**src/rtl/magic_pkg.sv**
```systemverilog
// Shared types and helpers for the streaming magic-square checker.
package magic_pkg;

    typedef enum logic [1:0] {
        IDLE  = 2'd0,
        LOAD  = 2'd1,
        CHECK = 2'd2,
        DONE  = 2'd3
    } state_t;

    // Wide enough for N cells of W bits each, so line sums never wrap.
    function automatic int sum_width(input int n, input int w);
        return w + $clog2(n);
    endfunction

endpackage

```
**src/rtl/magic_sum_cmp.sv**
```systemverilog
// Purpose: equality compare of a candidate line sum against the reference sum.
// Latency: combinational, 0 cycles; the parent registers mismatch into its fail flag.
// Backpressure: none, pure function of its inputs.
module magic_sum_cmp #(
    parameter int SW = 6
) (
    input  logic [SW-1:0] cand_sum,
    input  logic [SW-1:0] ref_sum,
    output logic          mismatch
);

    assign mismatch = (cand_sum != ref_sum);

endmodule

```
**src/rtl/magic_square_seq.sv**
```systemverilog
// Purpose: streams an NxN grid row-major, checks all row/column/diagonal sums; MAGIC_NORMAL_CHECK_EN adds a 1..N^2 uniqueness check.
// Latency: done rises N+2 edges after the edge accepting the last cell (N+3 counting that edge).
// Backpressure: cell_ready is high only in LOAD; cell_valid gaps of any length stall without state change.
module magic_square_seq
    import magic_pkg::*;
#(
    parameter int N = 3,
    parameter int W = 4,
    localparam int SW = sum_width(N, W)
) (
    input  logic          clock,
    input  logic          reset_L,
    input  logic          start,
    input  logic          cell_valid,
    input  logic [W-1:0]  cell_data,
    output logic          cell_ready,
    output logic          done,
    output logic          it_is_magic,
    output logic [SW-1:0] magic_constant
);

    localparam int RW = (N > 1) ? $clog2(N) : 1;
    localparam int KW = $clog2(N + 2);
    localparam logic [RW-1:0] LAST = RW'(N - 1);

    state_t        state, state_nxt;
    logic [RW-1:0] row, col;
    logic [KW-1:0] k;
    logic [SW-1:0] row_acc, diag_acc, anti_acc, ref_sum;
    logic [SW-1:0] col_acc [N];
    logic          fail;

    logic          accept, start_take, row_end, last_cell, on_anti;
    logic [SW-1:0] cell_ext, row_sum, chk_sum;
    logic          row_mis, chk_mis, cell_bad;

    assign accept     = (state == LOAD) && cell_valid;
    assign start_take = start && ((state == IDLE) || (state == DONE));
    assign row_end    = (col == LAST);
    assign last_cell  = row_end && (row == LAST);
    assign on_anti    = ((int'(row) + int'(col)) == N - 1);
    assign cell_ext   = SW'(cell_data);
    assign row_sum    = row_acc + cell_ext;

    // CHECK walks columns first, then the main and anti diagonals.
    always_comb begin
        chk_sum = '0;
        for (int i = 0; i < N; i++)
            if (int'(k) == i) chk_sum = col_acc[i];
        if (int'(k) == N)     chk_sum = diag_acc;
        if (int'(k) == N + 1) chk_sum = anti_acc;
    end

    magic_sum_cmp #(.SW(SW)) u_row_cmp (
        .cand_sum (row_sum),
        .ref_sum  (ref_sum),
        .mismatch (row_mis)
    );

    magic_sum_cmp #(.SW(SW)) u_chk_cmp (
        .cand_sum (chk_sum),
        .ref_sum  (ref_sum),
        .mismatch (chk_mis)
    );

`ifdef MAGIC_NORMAL_CHECK_EN
    logic [N*N-1:0] seen;

    // Out-of-range values fall through with cell_bad left at 1.
    always_comb begin
        cell_bad = 1'b1;
        for (int i = 0; i < N*N; i++)
            if (int'(cell_data) == i + 1) cell_bad = seen[i];
    end

    always_ff @(posedge clock or negedge reset_L) begin
        if (!reset_L) begin
            seen <= '0;
        end else if (start_take) begin
            seen <= '0;
        end else if (accept) begin
            for (int i = 0; i < N*N; i++)
                if (int'(cell_data) == i + 1) seen[i] <= 1'b1;
        end
    end
`else
    assign cell_bad = 1'b0;
`endif

    always_ff @(posedge clock or negedge reset_L) begin
        if (!reset_L) state <= IDLE;
        else          state <= state_nxt;
    end

    always_comb begin
        state_nxt = state;
        case (state)
            IDLE:    if (start) state_nxt = LOAD;
            LOAD:    if (accept && last_cell) state_nxt = CHECK;
            CHECK:   if (k == KW'(N + 1)) state_nxt = DONE;
            DONE:    if (start) state_nxt = LOAD;
            default: state_nxt = IDLE;
        endcase
    end

    always_comb begin
        cell_ready     = (state == LOAD);
        done           = (state == DONE);
        it_is_magic    = (state == DONE) && !fail;
        magic_constant = (state == DONE) ? ref_sum : '0;
    end

    always_ff @(posedge clock or negedge reset_L) begin
        if (!reset_L) begin
            row      <= '0;
            col      <= '0;
            k        <= '0;
            row_acc  <= '0;
            diag_acc <= '0;
            anti_acc <= '0;
            ref_sum  <= '0;
            fail     <= 1'b0;
            for (int i = 0; i < N; i++) col_acc[i] <= '0;
        end else if (start_take) begin
            row      <= '0;
            col      <= '0;
            k        <= '0;
            row_acc  <= '0;
            diag_acc <= '0;
            anti_acc <= '0;
            ref_sum  <= '0;
            fail     <= 1'b0;
            for (int i = 0; i < N; i++) col_acc[i] <= '0;
        end else if (accept) begin
            for (int i = 0; i < N; i++)
                if (int'(col) == i) col_acc[i] <= col_acc[i] + cell_ext;
            if (row == col) diag_acc <= diag_acc + cell_ext;
            if (on_anti)    anti_acc <= anti_acc + cell_ext;
            if (cell_bad)   fail     <= 1'b1;
            if (row_end) begin
                row_acc <= '0;
                col     <= '0;
                row     <= last_cell ? '0 : row + 1'b1;
                // Row 0 defines the reference; later rows are checked against it.
                if (row == '0)   ref_sum <= row_sum;
                else if (row_mis) fail   <= 1'b1;
            end else begin
                row_acc <= row_sum;
                col     <= col + 1'b1;
            end
            if (last_cell) k <= '0;
        end else if (state == CHECK) begin
            if (chk_mis) fail <= 1'b1;
            k <= k + 1'b1;
        end
    end

endmodule

```
**config.mk**
```make
export PLATFORM = ihp-sg13g2
export DESIGN_NAME = magic_square_seq
export DESIGN_NICKNAME = d
export VERILOG_FILES = /design/src/rtl/magic_pkg.sv /design/src/rtl/magic_sum_cmp.sv /design/src/rtl/magic_square_seq.sv
export SDC_FILE = /design/constraint.sdc
export NUM_CORES = 1
export LEC_CHECK = 0
export BUFFER_PORTS_ARGS = -buffer_cell sg13g2_buf_4
export CAP_MARGIN = 10
export CELL_PAD_IN_SITES_DETAIL_PLACEMENT = 1
export CELL_PAD_IN_SITES_GLOBAL_PLACEMENT = 1
export CORE_MARGIN = 17
export CORE_UTILIZATION = 49
export CTS_CLUSTER_DIAMETER = 60
export DETAILED_ROUTE_END_ITERATION = 7
export PLACE_DENSITY_LB_ADDON = 0.1
export SYNTH_ARGS = -nofsm -noshare
export SYNTH_HDL_FRONTEND = slang
export SYNTH_HIERARCHICAL = 1
export SYNTH_SLANG_ARGS = --single-unit
```
**constraint.sdc**
```tcl
create_clock -name clock -period 2.8 [get_ports clock]
set_clock_uncertainty 0.2 [all_clocks]
set_input_delay 0.42 -clock clock [delete_from_list [all_inputs] [get_ports clock]]
set_output_delay 0.42 -clock clock [all_outputs]
set_load 0.005 [all_outputs]
```
**ihp-sg13g2_excerpts/config.mk**
```make
# Excerpt of ihp-sg13g2/config.mk
# A value set with ?= is a default, which the design's own settings replace.
export DONT_USE_CELLS += \
sg13g2_lgcp_1 \
sg13g2_sighold \
sg13g2_slgcp_1 \
sg13g2_dfrbp_2
export IO_PLACER_V ?= Metal2
export IO_PLACER_H ?= Metal3
export MIN_ROUTING_LAYER    ?= Metal2
export MAX_ROUTING_LAYER    ?= Metal5
```
**ihp-sg13g2_excerpts/tech.lef**
```lef
# Excerpt of ihp-sg13g2/lef/sg13g2_tech.lef
LAYER Metal2
  TYPE ROUTING ;
  DIRECTION VERTICAL ;
  PITCH 0.48 ;
  WIDTH 0.20 ;
END Metal2
LAYER Metal3
  TYPE ROUTING ;
  DIRECTION HORIZONTAL ;
  PITCH 0.42 ;
  WIDTH 0.20 ;
END Metal3
LAYER Metal4
  TYPE ROUTING ;
  DIRECTION VERTICAL ;
  PITCH 0.48 ;
  WIDTH 0.20 ;
END Metal4
LAYER Metal5
  TYPE ROUTING ;
  DIRECTION HORIZONTAL ;
  PITCH 0.42 ;
  WIDTH 0.20 ;
END Metal5
# Excerpt of ihp-sg13g2/lef/sg13g2_stdcell.lef
SITE CoreSite
  CLASS CORE ;
  SIZE 0.48 BY 3.78 ;
END CoreSite
```
**ihp-sg13g2_excerpts/setRC.tcl**
```tcl
# Excerpt of ihp-sg13g2/setRC.tcl
# kohm/um and pF/um, for estimates until the routed wires are extracted.
set_layer_rc -layer Metal2 -resistance 2.53519E-03 -capacitance 1.69121E-04
set_layer_rc -layer Metal3 -resistance 1.54329E-03 -capacitance 1.82832E-04
set_layer_rc -layer Metal4 -resistance 6.31424E-04 -capacitance 1.66454E-04
set_layer_rc -layer Metal5 -resistance 6.84051E-04 -capacitance 8.57431E-05
set_wire_rc -signal -resistance 2.07259E-03 -capacitance 1.73072E-04
set_wire_rc -clock -resistance 2.48603E-03 -capacitance 1.44812E-04
```
**ihp-sg13g2_excerpts/cells.lib**
```liberty
/* Excerpt of the cell library that the flow read, with its values unchanged. It holds, for a
   selection of cell families, the type with the most total area after synthesis of run 1. Some
   cells of the worst setup path after layout of run 1 are included. Some of that path's arcs have
   their delay table, with only the index points near the path's slews and loads. Of an arc's
   conditions, only those that set its delay on the path are kept. Further tables are examples, with
   their first few index points only. Other cells, attributes and tables are omitted. */
/* ihp-sg13g2/lib/sg13g2_stdcell_typ_1p20V_25C.lib */
library (sg13g2_stdcell_typ_1p20V_25C) {
  delay_model : table_lookup;
  capacitive_load_unit (1,pf);
  leakage_power_unit : "1pW";
  time_unit : "1ns";
  voltage_unit : "1V";
  nom_temperature : 25;
  nom_voltage : 1.2;
  operating_conditions (sg13g2_stdcell_typ_1p20V_25C) {
    process : 1;
    temperature : 25;
    voltage : 1.2;
  }
  power_lut_template (POWER_7x7ds1) {
    variable_1 : input_transition_time;
    variable_2 : total_output_net_capacitance;
  }
  lu_table_template (TIMING_DELAY_7x7ds1) {
    variable_1 : input_net_transition;
    variable_2 : total_output_net_capacitance;
  }
  power_lut_template (passive_POWER_7x1ds1) {
    variable_1 : input_transition_time;
  }
  cell (sg13g2_a21o_1) {
    area : 12.7008;
    pin (X) {
      direction : "output";
      function : "((A1*A2)+B1)";
      timing () {
        related_pin : "A1";
        timing_sense : positive_unate;
        timing_type : combinational;
        when : "!B1";
        cell_rise (TIMING_DELAY_7x7ds1) {
          index_1 ("0.0966, 0.174, 0.3294");
          index_2 ("0.001, 0.0234");
          values ( \
            "0.116643, 0.187459", \
            "0.142067, 0.214006", \
            "0.179515, 0.252822" \
          );
        }
      }
    }
    pin (A1) {
      direction : "input";
      capacitance : 0.00271758;
    }
    pin (A2) {
      direction : "input";
      capacitance : 0.00280734;
    }
    pin (B1) {
      direction : "input";
      capacitance : 0.00263163;
    }
  }
  cell (sg13g2_dfrbpq_1) {
    area : 48.9888;
    cell_leakage_power : 510.516;
    pin (Q) {
      direction : "output";
      function : "IQ";
    }
    pin (CLK) {
      direction : "input";
      capacitance : 0.00276968;
      internal_power () {
        rise_power (passive_POWER_7x1ds1) {
          index_1 ("0.0186, 0.0966");
          values ( \
            "0.0110468, 0.0106605" \
          );
        }
      }
    }
    pin (D) {
      direction : "input";
      capacitance : 0.00141962;
    }
    pin (RESET_B) {
      direction : "input";
      capacitance : 0.00508666;
    }
    ff (IQ,IQN) {
      clear : "RESET_B'";
      clocked_on : "CLK";
      next_state : "D";
    }
  }
  cell (sg13g2_mux2_1) {
    area : 18.144;
    cell_leakage_power : 246.339;
    pin (X) {
      direction : "output";
      function : "(!S*A0)+(S*A1)";
    }
    pin (A0) {
      direction : "input";
      capacitance : 0.00278055;
    }
    pin (A1) {
      direction : "input";
      capacitance : 0.00288461;
    }
    pin (S) {
      direction : "input";
      capacitance : 0.00505031;
    }
  }
  cell (sg13g2_nand3_1) {
    area : 9.072;
    pin (Y) {
      direction : "output";
      function : "!(A*B*C)";
      timing () {
        related_pin : "C";
        timing_sense : negative_unate;
        timing_type : combinational;
        cell_fall (TIMING_DELAY_7x7ds1) {
          index_1 ("0.0966, 0.174");
          index_2 ("0.001, 0.0234");
          values ( \
            "0.0828929, 0.223763", \
            "0.099889, 0.250183" \
          );
        }
      }
    }
    pin (A) {
      direction : "input";
      capacitance : 0.00287977;
    }
    pin (B) {
      direction : "input";
      capacitance : 0.00300949;
    }
    pin (C) {
      direction : "input";
      capacitance : 0.00297917;
    }
  }
  cell (sg13g2_nor2_1) {
    area : 7.2576;
    cell_leakage_power : 82.9235;
    pin (Y) {
      direction : "output";
      function : "!(A+B)";
    }
    pin (A) {
      direction : "input";
      capacitance : 0.00304068;
    }
    pin (B) {
      direction : "input";
      capacitance : 0.00291906;
    }
  }
  cell (sg13g2_nor4_1) {
    area : 10.8864;
    pin (Y) {
      direction : "output";
      function : "!(A+B+C+D)";
      timing () {
        related_pin : "D";
        timing_sense : negative_unate;
        timing_type : combinational;
        cell_rise (TIMING_DELAY_7x7ds1) {
          index_1 ("0.0186, 0.0966");
          index_2 ("0.001, 0.0234");
          values ( \
            "0.0712824, 0.340684", \
            "0.0957404, 0.36616" \
          );
        }
      }
    }
    pin (A) {
      direction : "input";
      capacitance : 0.00298675;
    }
    pin (B) {
      direction : "input";
      capacitance : 0.003003;
    }
    pin (C) {
      direction : "input";
      capacitance : 0.00297233;
    }
    pin (D) {
      direction : "input";
      capacitance : 0.00283259;
    }
  }
  cell (sg13g2_o21ai_1) {
    area : 9.072;
    cell_leakage_power : 126.64;
    pin (Y) {
      direction : "output";
      function : "!((A1+A2)*B1)";
      internal_power () {
        related_pin : "B1";
        rise_power (POWER_7x7ds1) {
          index_1 ("0.0186, 0.0966");
          index_2 ("0.001, 0.0234, 0.039");
          values ( \
            "0.00172614, 0.00224959, 0.00224182", \
            "0.00156982, 0.00200902, 0.00204874" \
          );
        }
      }
    }
    pin (A1) {
      direction : "input";
      capacitance : 0.00337155;
    }
    pin (A2) {
      direction : "input";
      capacitance : 0.0033406;
    }
    pin (B1) {
      direction : "input";
      capacitance : 0.00320963;
    }
  }
  cell (sg13g2_xor2_1) {
    area : 14.5152;
    pin (X) {
      direction : "output";
      function : "(A^B)";
      timing () {
        related_pin : "B";
        timing_sense : positive_unate;
        timing_type : combinational;
        when : "!A";
        cell_rise (TIMING_DELAY_7x7ds1) {
          index_1 ("0.174, 0.3294");
          index_2 ("0.001, 0.0234");
          values ( \
            "0.127468, 0.258204", \
            "0.158904, 0.289961" \
          );
        }
      }
    }
    pin (A) {
      direction : "input";
      capacitance : 0.00574527;
    }
    pin (B) {
      direction : "input";
      capacitance : 0.00513561;
    }
  }
}
```
---- The excerpt's cells in the synthesized netlist of run 1 ----
cells by type
  cell type                      count  total area (µm²)
  dfrbpq_1                       52     2547.4
  o21ai_1                        45     408.2
  nor2_1                         46     333.8
  mux2_1                         17     308.4
  a21o_1                         23     292.1
  xor2_1                         18     261.3
  nand3_1                        15     136.1
  nor4_1                         6      65.3
  types not in the excerpt (26)  238    2470.6
  total                          460    6823.4

---- Worst setup path after layout of run 1, arc by arc ----
With extracted wires. A load is pins plus wire; the timer also models wire resistance, so a delay can differ from the table's value at that load.
launch
  kind .................................... input to register
  arrival at the input port ............... 0.4200 ns
arcs
  cell type  timing arc  transitions   input wire delay (ns)  slew at the input (ns)  output load (pF)  arc delay (ns)  arrival at the output (ns)
  buf_4      A -> X      rise -> rise  0.0000                 0.0001                  0.0234            0.0791          0.4991
  buf_1      A -> X      rise -> rise  0.0002                 0.0383                  0.0227            0.1216          0.6210
  a21o_1     A1 -> X     rise -> rise  0.0003                 0.0993                  0.0040            0.1269          0.7481
  a221oi_1   B2 -> Y     rise -> fall  0.0000                 0.0329                  0.0126            0.1051          0.8533
  nor3_1     B -> Y      fall -> rise  0.0001                 0.1174                  0.0154            0.2328          1.0863
  xor2_1     B -> X      rise -> rise  0.0002                 0.2260                  0.0118            0.2009          1.2874
  xor2_1     A -> X      rise -> fall  0.0001                 0.1310                  0.0038            0.0956          1.3831
  nor4_1     D -> Y      fall -> rise  0.0000                 0.0566                  0.0046            0.1262          1.5094
  nand3_1    C -> Y      rise -> fall  0.0000                 0.1382                  0.0039            0.1107          1.6202
  o21ai_1    B1 -> Y     fall -> rise  0.0000                 0.0674                  0.0049            0.0568          1.6769
  o21ai_1    A2 -> Y     rise -> fall  0.0000                 0.0956                  0.0040            0.0763          1.7533
  a21oi_1    A1 -> Y     fall -> rise  0.0000                 0.0629                  0.0035            0.0769          1.8302
  nor2_1     B -> Y      rise -> fall  0.0000                 0.0626                  0.0030            0.0397          1.8699
end of the path
  arrival ................................. 1.8700 ns
  required time ........................... 2.7217 ns
  slack ................................... 0.8517 ns

==> impl_metrics.toml, run 1 <==
[status]
status = "completed"

[clock_tree]
cts_resized = 0
clk-insertion-delay-late_ps = 240
cts_buffers = 9
root_buffer = "buf_4"
cts_buffer_depth = 2
cts_tree = "built"
ctsHoldBuffers = 0
cts_sinks = 52
postCtsSetupBuffers = 0
cts_max_level = 3
path_clk_slew_ps = 60

[setup_path]
critical_path.endpoint_type = "flip-flop"
path_class = "input pin to flip-flop"
startpoint_type = "input pin"
cpMaxStageDelayCell = "nor3_1"
cpPeakStageDelay_ps = 230
crit_chain = "buf_4, buf_1, a21o_1, a221oi_1, nor3_1, xor2_1, xor2_1, nor4_1, nand3_1, o21ai_1, o21ai_1, a21oi_1, nor2_1"
path_buf_inv = 2
critPathMaxFanout = 6
critical-path-top-delay-family = "simple AND/OR/NAND/NOR gates"
critPathArrivalTime_ps = 1870
cp.required_ps = 2720

[sta]
rsz0062_at_grt = "no"
hold_violations = 0
drv_fanout = 0
tightest_slew_ps = 448.9
min_period_ps = 1948
slew_headroom_pct = 82.10
max_freq_mhz = 513.3
hold_ws_ps = 105.8
maxSlewViolCount = 0
finalSetupViolations = 0
setup_tns_ps = 0
final.period_utilization_pct = 69.58

[logic_synthesis]
ys_ff_latch = 52
synth_top_area_share_pct = 37.33
netlist_instances = 460
syn_area_per_cell_um2 = 14.83
synth_top_flop_cell = "dfrbpq_1"
synth-seq-area-share_pct = 37.33
synth_area_leaders = "dfrbpq_1 (37%), o21ai_1 (6.0%), nor2_1 (4.9%)"
yosysTopAreaCell = "dfrbpq_1"
synth_nets = 468
synth_area_mm2 = 0.006824
yosysUniqueCellTypes = 34
ys_warn_count = 5

[final_layout]
nFillCells = 942
seq_area_mm2 = 0.002547
syn2layout_area_growth_pct = 3.244
antenna_cells = 0
drive_gt1_share_pct = 6.379
multi_input_area_mm2 = 0.003803
fin_cells = 486
num-nets-final = 492

[route]
drtPass1Iterations = 4
drc_errors = 0
metal4_length_um = 236
routed_via_density = 6.621
post_drt_wl_per_cell_um = 28.48
drt_iter0_drc = 221
antenna_left = 0
vias = 3218
route.metal3.wl_mm = 6.047
drt_wl_total_mm = 13.84
metal2_length_mm = 7.509

[grt]
grt_max_degree = 9
grtUsageTotal_pct = 8.301
gr-max-usage-layer = "Metal2"
grt_pass1_wl_mm = 22.11
antenna_found_initial = 0
grt_pass1_vias = 3397
grt_overflow = 0
gr-usage-metal3_pct = 12.88
grt_util_metal2_pct = 21.32
use_metal4_pct = 0.03940

[die]
tap_cells = 0
rows = 30
die_w_um = 152.0
initial_core_util_pct = 51.17
die_y_um = 152.0
io_pins = 17
coreArea_mm2 = 0.01334
die_area_mm2 = 0.02311

[worst_hold_path]
worst_hold_path_type = "flip-flop to flip-flop"

[power_and_ir_drop]
power_density_mw_per_mm2 = 380.1
p_total_uw = 2678
leakage_uw = 0.3743
ir_drop_uv = 6242

[place]
hpwl_mm = 10.72
place_congestion = 0.4634
port_buffers = 16
place_inst = 473

[job]
drv_cap = 0
-- per-layer routing --
metal | vias to the layer above | share of wire (%)
Metal5 | - | 0.33
Metal4 | 3 | 1.7
Metal3 | 34 | 44
Metal2 | 1497 | 54
Metal1 | 1684 | -
-- registers in the layout (all words and copies together), names as in the netlist --
register and cells:
row_acc 6, k 3, row 2, diag_acc 6, ref_sum 6, fail 1, state 2, col 2
col_acc 18, anti_acc 6
-- placed cells by master, fill, tap and decap left out, types with 11 or more instances in the layout --
cell type   n
nand3_1    15
nand2_1    36
and2_1     21
o21ai_1    45
xnor2_1    21
or3_1      13
nor2_1     46
buf_4      25
a21o_1     23
xor2_1     18
a21oi_1    11
mux2_1     17
buf_1      28
nor3_1     15
dfrbpq_1   52
inv_1      22
nand2b_1   15
a22oi_1    16
-- cells in the mapped netlist (2+ instances only) --
| cell | n |
|---|---|
| nand3b_1 | 6 |
| and2_1 | 21 |
| nand2b_1 | 15 |
| or2_1 | 4 |
| or4_1 | 2 |
| a21o_1 | 23 |
| buf_4 | 7 |
| nor2_1 | 46 |
| a22oi_1 | 16 |
| and4_1 | 2 |
| a21oi_1 | 11 |
| buf_1 | 10 |
| xor2_1 | 18 |
| or3_1 | 13 |
| inv_1 | 18 |
| nor2b_1 | 5 |
| nor4_1 | 6 |
| nand3_1 | 15 |
| nand4_1 | 4 |
| buf_2 | 12 |
| o21ai_1 | 45 |
| and3_1 | 3 |
| nand2_1 | 36 |
| mux2_1 | 17 |
| a221oi_1 | 8 |
| xnor2_1 | 21 |
| buf_8 | 2 |
| dfrbpq_1 | 52 |
| nor3_1 | 15 |
| nor3_2 | 3 |
-- final timing paths --
path,start,to,slack (ps),cells after the start
setup / recovery,cell_data[3],fail,850,13
max in group asynchronous,reset_L,col_acc[17],1470,4
hold / removal,fail,fail,110,2
setup reg to reg,row_acc[0],fail,890,12
hold reg to reg,fail,fail,110,2
min in group asynchronous,reset_L,row_acc[1],200,1
-- tightest hold or removal path, cell delays in order, from the launching register on --
cell,delay (ps)
dfrbpq_1,200
a21oi_1,50
nor2_1,30
-- logic make-up after synthesis --
family / synth area share (%)
buf+inv: 6.940
flops: 37.33
simple gates: 26.17
xor+xnor: 8.296
compound gates: 16.19
mux: 5.079
-- report_power, final --
| part | internal [uW] | total (uW) | switching [uW] |
|---|---|---|---|
| Clock | 123 | 298 | 175 |
| Combinational | 420 | 983 | 563 |
| Sequential | 1250 | 1400 | 146 |
-- area by class of cell --
cell class              instances  share of cell area, %
repair buffers                 45                  6.310
flip-flops and latches         52                  36.16
multi-input cells             358                  53.98
clock buffers                   9                  1.854
inverters                      18                  1.391
clock inverters                 4                 0.3090
-- metrics by stage --
| step | instance area [um2] | worst slack, ps | utilization (%) |
|---|---|---|---|
| 2_1_floorplan | 6824 | 744.6 | - |
| 3_3_place_gp | 6893 | 642.9 | 51.69 |
| 3_5_place_dp | 6893 | 607.2 | 51.69 |
| 4_1_cts | 7045 | 869.9 | 52.83 |
| 5_1_grt | 7045 | 714.7 | 52.83 |
| 6_report | 7045 | 851.7 | 52.83 |
Note: power is estimated with default switching activity, not from simulation.
==> run 2: changes to the inputs <==
--- a/config.mk
+++ b/config.mk
@@ -5,12 +5,13 @@
 export SDC_FILE = /design/constraint.sdc
 export NUM_CORES = 1
 export LEC_CHECK = 0
+export ABC_AREA = 1
 export BUFFER_PORTS_ARGS = -buffer_cell sg13g2_buf_4
 export CAP_MARGIN = 10
 export CELL_PAD_IN_SITES_DETAIL_PLACEMENT = 1
 export CELL_PAD_IN_SITES_GLOBAL_PLACEMENT = 1
 export CORE_MARGIN = 17
-export CORE_UTILIZATION = 49
+export CORE_UTILIZATION = 43
 export CTS_CLUSTER_DIAMETER = 60
 export DETAILED_ROUTE_END_ITERATION = 7
 export PLACE_DENSITY_LB_ADDON = 0.1
==> constraint.sdc (replaced) <==
create_clock -name clock -period 1.7 [get_ports clock]
set_clock_uncertainty 0.2 [all_clocks]
set_input_delay 0.255 -clock clock [delete_from_list [all_inputs] [get_ports clock]]
set_output_delay 0.255 -clock clock [all_outputs]
set_load 0.005 [all_outputs]
==> run 2 against run 1 <==
Compared with the run above: the flow now finishes with violations (setup timing); sequential share of layout area is 0.41 points higher; first-iteration DRC count is 33% lower; final area is 0.98% lower; critical path type is now flip-flop to flip-flop; largest cell class unchanged.
==> impl_metrics.toml, run 2 <==
[setup_path]
crit_chain = "nand2_2, o21ai_1, nand2_1, nand2_2, nand2_2, nand2_2, nand3_1, buf_1, buf_1, buf_1, buf_1, buf_1, buf_1, buf_1, buf_1, nand3_1, nand2_1"
cpMaxStageDelayCell = "dfrbpq_2"
critical-path-top-delay-family = "buffers and inverters"
cp.required_ps = 1640
cp_common_cell = "buf_1"
critPathMaxFanout = 3
critPathArrivalTime_ps = 1670
critical_path.endpoint_type = "flip-flop"
cpPeakStageDelay_ps = 210
path_class = "flip-flop to flip-flop"
path_buf_inv = 8
startpoint_type = "flip-flop"

[route]
drtPass1Iterations = 4
route.metal3.wl_mm = 6.394
antenna_left = 0
drt_iter0_drc = 147
vias = 3312
post_drt_wl_per_cell_um = 25.68
drt_wl_total_mm = 14.36
metal2_length_mm = 7.703
routed_via_density = 5.925
metal4_length_um = 257
drc_errors = 0

[sta]
slew_headroom_pct = 90.13
maxSlewViolCount = 0
hold_violations = 0
max_freq_mhz = 576.0
finalSetupViolations = 3
setup_slack_ps = -36.26
drv_fanout = 0
final.period_utilization_pct = 102.1
rsz0062_at_grt = "yes"
tightest_slew_ps = 247.6
setup_tns_ps = -88.02
min_period_ps = 1736

[place]
port_buffers = 16
hpwl_mm = 11.30
place_congestion = 0.4734
dpl_worst_slack_ps = -76.70

[grt]
grt_util_metal2_pct = 21.48
use_metal4_pct = 0.1178
grtUsageTotal_pct = 8.460
gr-usage-metal3_pct = 13.24
grt_pass1_vias = 3391
grt_pass1_wl_mm = 22.15
grt_max_degree = 9
antenna_found_initial = 0
gr-max-usage-layer = "Metal2"
grt_overflow = 0

[status]
violations = "setup timing"
status = "complete, but fails checks"

[final_layout]
largest_reg_flops = 18
num-nets-final = 565
syn2layout_area_growth_pct = 16.80
top_register = "col_acc"
mostFrequentLayoutCells = "nand2_1 (120), buf_1 (68), inv_1 (53)"
antenna_cells = 0
drive_gt1_share_pct = 11.09
nFillCells = 999
final_common_cell = "nand2_1"

[die]
die_w_um = 151.9
initial_core_util_pct = 44.97
coreArea_mm2 = 0.01328
die_y_um = 151.9
io_pins = 17
rows = 30
tap_cells = 0
die_area_mm2 = 0.02306

[worst_hold_path]
worst_hold_path_type = "input pin to async pin"

[logic_synthesis]
yosysMostFrequentCell = "nand2_1"
synth_area_leaders = "dfrbpq_1 (43%), nand2_1 (15%), o21ai_1 (7.3%)"
synth-seq-area-share_pct = 42.65
yosysTopAreaCell = "dfrbpq_1"
synth_nets = 467
synth_area_mm2 = 0.005973
yosysUniqueCellTypes = 25
netlist_instances = 459
ys_top_cells_by_count = "nand2_1 (126), dfrbpq_1 (52), inv_1 (49)"
ys_ff_latch = 52
ys_warn_count = 5
synth_top_area_share_pct = 42.65
synth_top_flop_cell = "dfrbpq_1"
syn_area_per_cell_um2 = 13.01

[clock_tree]
path_clk_slew_ps = 50
root_buffer = "buf_4"
clk-insertion-delay-late_ps = 250
cts_max_level = 3
cts_buffers = 9
cts_sinks = 52
ctsHoldBuffers = 0
cts_buffer_depth = 2
cts_tree = "built"

[power_and_ir_drop]
power_density_mw_per_mm2 = 677.4
ir_drop_uv = 12230
p_total_uw = 4726
leakage_uw = 0.3644

[job]
drv_cap = 0
run 2: cell count changes after synthesis, moves of 10 or more:
cell     change
nor2_1      -13
a21oi_1     +16
inv_1       +31
or3_1       -13
and2_1      -15
mux2_1      -17
buf_2       -10
nand2_1     +90
xnor2_1     -11
a21o_1      -22
run 2: cells by family (layout without fill, tap and decap cells):
logic type / count (synthesis) / in the layout / share of synthesized area (%)
and+or+nand+nor: 234 / 234 / 31.56
AOI/OAI and AO/OA: 83 / 83 / 12.88
buffers and inverters: 63 / 163 / 6.349
DFF: 52 / 52 / 42.65
xor gates and xnor gates: 27 / 27 / 6.562
run 2: layer usage:
layer / up-vias / part of all wire, %
Metal2: 1554 / 54
Metal5: - / 0
Metal3: 46 / 45
Metal1: 1712 / -
Metal4: 0 / 1.8
run 2: worst paths after layout:
| check | from | to | slack (ps) | depth (start not counted) |
|---|---|---|---|---|
| max | row_acc[0] | ref_sum[5] | -40 | 17 |
| min | reset_L | row_acc[4] | 30 | 1 |
| max reg2reg | row_acc[0] | ref_sum[5] | -40 | 17 |
| min reg2reg | fail | fail | 110 | 2 |
| max in group asynchronous | reset_L | col_acc[4] | 850 | 3 |
| min in group clock | fail | fail | 110 | 2 |
run 2: area by class of cell:
class	instances	area, um2	area share (%)
Clock inverter	4	21.77	0.3121
Clock buffer	9	130.6	1.873
Sequential cell	52	2551	36.57
Inverter	55	310.3	4.447
Timing Repair Buffer	95	876.4	12.56
Multi-Input combinational cell	344	3086	44.24
run 2: power by group:
group	total [uW]	internal, uW	switching [uW]
clock network	500	203	297
registers	2410	2160	246
logic	1820	735	1080
run 2: metrics by stage:
step                      utilization (%)  hold WS [ps]  instances  cell area (um2)
final                               52.53         25.70        559             6976
after detailed placement            50.20         95.38        532             6668
after global routing                52.53         3.247        559             6976
after floorplan                         -         69.64        459             5993
after global placement              50.20         93.13        532             6668
after CTS                           51.57         18.22        548             6849
run 2: worst reg2reg max path: stages (launching register included):
cell and delay, ps:
dfrbpq_2 210, nand2_2 60, o21ai_1 140, nand2_1 90
nand2_2 50, nand2_2 50, nand2_2 60, nand3_1 110
buf_1 100, buf_1 60, buf_1 60, buf_1 60
buf_1 70, buf_1 70, buf_1 70, buf_1 70
nand3_1 40, nand2_1 50
run 2: timing repair:
action                     4_1_cts  5_1_grt
setup endpoints to repair        1       13
resized for setup                0       12
setup buffers                    3       11
hold endpoints to repair         0        0
pin swaps                        1        6
==> run 3: changes to the inputs <==
--- a/config.mk
+++ b/config.mk
@@ -10,6 +10,7 @@
 export CAP_MARGIN = 10
 export CELL_PAD_IN_SITES_DETAIL_PLACEMENT = 1
 export CELL_PAD_IN_SITES_GLOBAL_PLACEMENT = 1
+export CORE_ASPECT_RATIO = 1.2
 export CORE_MARGIN = 17
 export CORE_UTILIZATION = 43
 export CTS_CLUSTER_DIAMETER = 60
==> run 3 against run 2 <==
Compared with the run above: the run now ends clean; utilization is 1.8 points lower; sequential cell count stayed put; critical endpoint is now fail; register-to-register slack better by 90 ps; final area is 3.0% lower; total power is 2.3% lower; largest cell class unchanged; largest power group unchanged; clock power is 2% lower.
==> impl_metrics.toml, run 3 (synthesis results as in run 2) <==
[status]
status = "completed"

[final_layout]
drive_gt1_share_pct = 11.21
syn2layout_area_growth_pct = 13.30
num-nets-final = 541
final_common_cell = "nand2_1"
multi_input_area_mm2 = 0.003095
nFillCells = 991
final_util_pct = 50.69
largest_reg_flops = 18
seq_area_mm2 = 0.002551
top_register = "col_acc"
mostFrequentLayoutCells = "nand2_1 (119), inv_1 (52), dfrbpq_1 (50)"
antenna_cells = 0

[place]
place_congestion = 0.4457
port_buffers = 16
dpl_worst_slack_ps = -83.47
hpwl_mm = 10.91

[sta]
hold_violations = 0
max_freq_mhz = 605.9
rsz0062_at_grt = "yes"
setup_tns_ps = 0
setup_slack_ps = 49.61
slew_headroom_pct = 89.89
tightest_slew_ps = 253.5
maxSlewViolCount = 0
drv_fanout = 0
min_period_ps = 1650
final.period_utilization_pct = 97.08
finalSetupViolations = 0

[route]
antenna_left = 0
post_drt_wl_per_cell_um = 25.17
routed_via_density = 5.976
drt_iter0_drc = 221
drc_errors = 0
vias = 3197
drtPass1Iterations = 4
drt_wl_total_mm = 13.47

[power_and_ir_drop]
ir_drop_uv = 6766
p_seq_share_pct = 51.9
swShare_pct = 33.99
pwr-share-comb_pct = 37.5
p_int_uw = 3046
p_total_uw = 4616
p_clk_share_pct = 10.6
leakage_uw = 0.3818
p_switching_uw = 1569
power_density_mw_per_mm2 = 682.0

[grt]
grt_max_degree = 9
grt_pass1_vias = 3229
grt_pass1_wl_mm = 21.18
antenna_found_initial = 0
grtUsageTotal_pct = 8.314
grt_overflow = 0

[die]
die_w_um = 141.6
tap_cells = 0
rows = 33
initial_core_util_pct = 44.73
io_pins = 17
die_y_um = 163.1
die_area_mm2 = 0.02309
coreArea_mm2 = 0.01335

[clock_tree]
cts_buffer_depth = 2
ctsHoldBuffers = 0
path_clk_slew_ps = 50
cts_tree = "built"
cts_buffers = 9
cts_sinks = 52
clk-insertion-delay-late_ps = 250
root_buffer = "buf_4"
cts_max_level = 3

[setup_path]
crit_chain = "nand2_2, o21ai_1, nand2_1, nand2_2, nand2_2, nand2_2, xnor2_1, xnor2_1, nand2_1, nor2_1, nand2_2, nand2_2, o21ai_1, o21ai_1, a21oi_1"
crit_cells = 15
critical_path.endpoint_type = "flip-flop"
r2r_cells = 15
critical-path-top-delay-family = "simple AND/OR/NAND/NOR gates"
path_buf_inv = 0
cp_common_cell = "nand2_2"
path_class = "flip-flop to flip-flop"
critPathArrivalTime_ps = 1580
cpPeakStageDelay_ps = 210
startpoint_type = "flip-flop"
critPathMaxFanout = 3
cp.required_ps = 1630
cpMaxStageDelayCell = "dfrbpq_2"

[worst_hold_path]
worst_hold_path_type = "input pin to async pin"

[job]
drv_cap = 0
run 3: cell count changes in the layout (fill, tap and decap cells not counted), moves of 2 or more:
cell / delta
buf_1: -19
buf_4: -4
nor2_1: +2
nor2_2: -2
run 3: final cells by class:
type,instances,area share (%)
clock inverter,4,0.3217
multi-input combinational,344,45.74
sequential,52,37.69
inverter,55,4.611
clock buffer,9,1.930
timing repair buffer,71,9.705
run 3: timing repair:
item                                    CTS  global route
setup buffers                             0             3
gates resized for setup                   2            12
endpoints found under the hold margin     0             0
pin swaps                                 1             9
endpoints found under the setup margin    1             3
run 3: layer usage:
metal	GRT usage [%]	up-vias	wire, um
Metal4	0.4195	0	804
Metal2	22.55	1440	7313
Metal3	11.58	89	5349
Metal5	0	-	0
Metal1	-	1668	-
run 3: worst reg2reg max path: cells and delay by family (launching register included):
family	cells	stage delay, ps
AO/OA/AOI/OAI	4	310
flip-flops	1	210
AND/OR/NAND/NOR	9	600
XOR/XNOR	2	220
run 3: path summary, 6_finish.rpt:
kind                             from         end  slack [ps]
setup / recovery           row_acc[0]        fail          50
hold / removal                reset_L  col_acc[1]          20
setup reg to reg           row_acc[0]        fail          50
hold reg to reg                  fail        fail         100
max in group asynchronous     reset_L  ref_sum[4]         820
min in group clock               fail        fail         100
run 3: metrics by stage:
| stage | instance area, um2 | std cells | hold slack [ps] |
|---|---|---|---|
| final | 6768 | 535 | 23.02 |
| after global routing | 6768 | 535 | 3.147 |
| after CTS | 6701 | 532 | 23.24 |
| after detailed placement | 6545 | 519 | 87.59 |
| after global placement | 6545 | 519 | 85.13 |
| after floorplan | 5993 | 459 | 69.64 |
run 3: power by group through the flow:
| stage | Clock [uW] | Sequential [uW] | Combinational [uW] |
|---|---|---|---|
| 2_1_floorplan | 0 | 2340 | 1150 |
| 3_3_place_gp | 0 | 2410 | 1640 |
| 3_5_place_dp | 0 | 2420 | 1690 |
| 4_1_cts | 501 | 2400 | 1700 |
| 5_1_grt | 553 | 2440 | 1960 |
| 6_report | 488 | 2400 | 1730 |
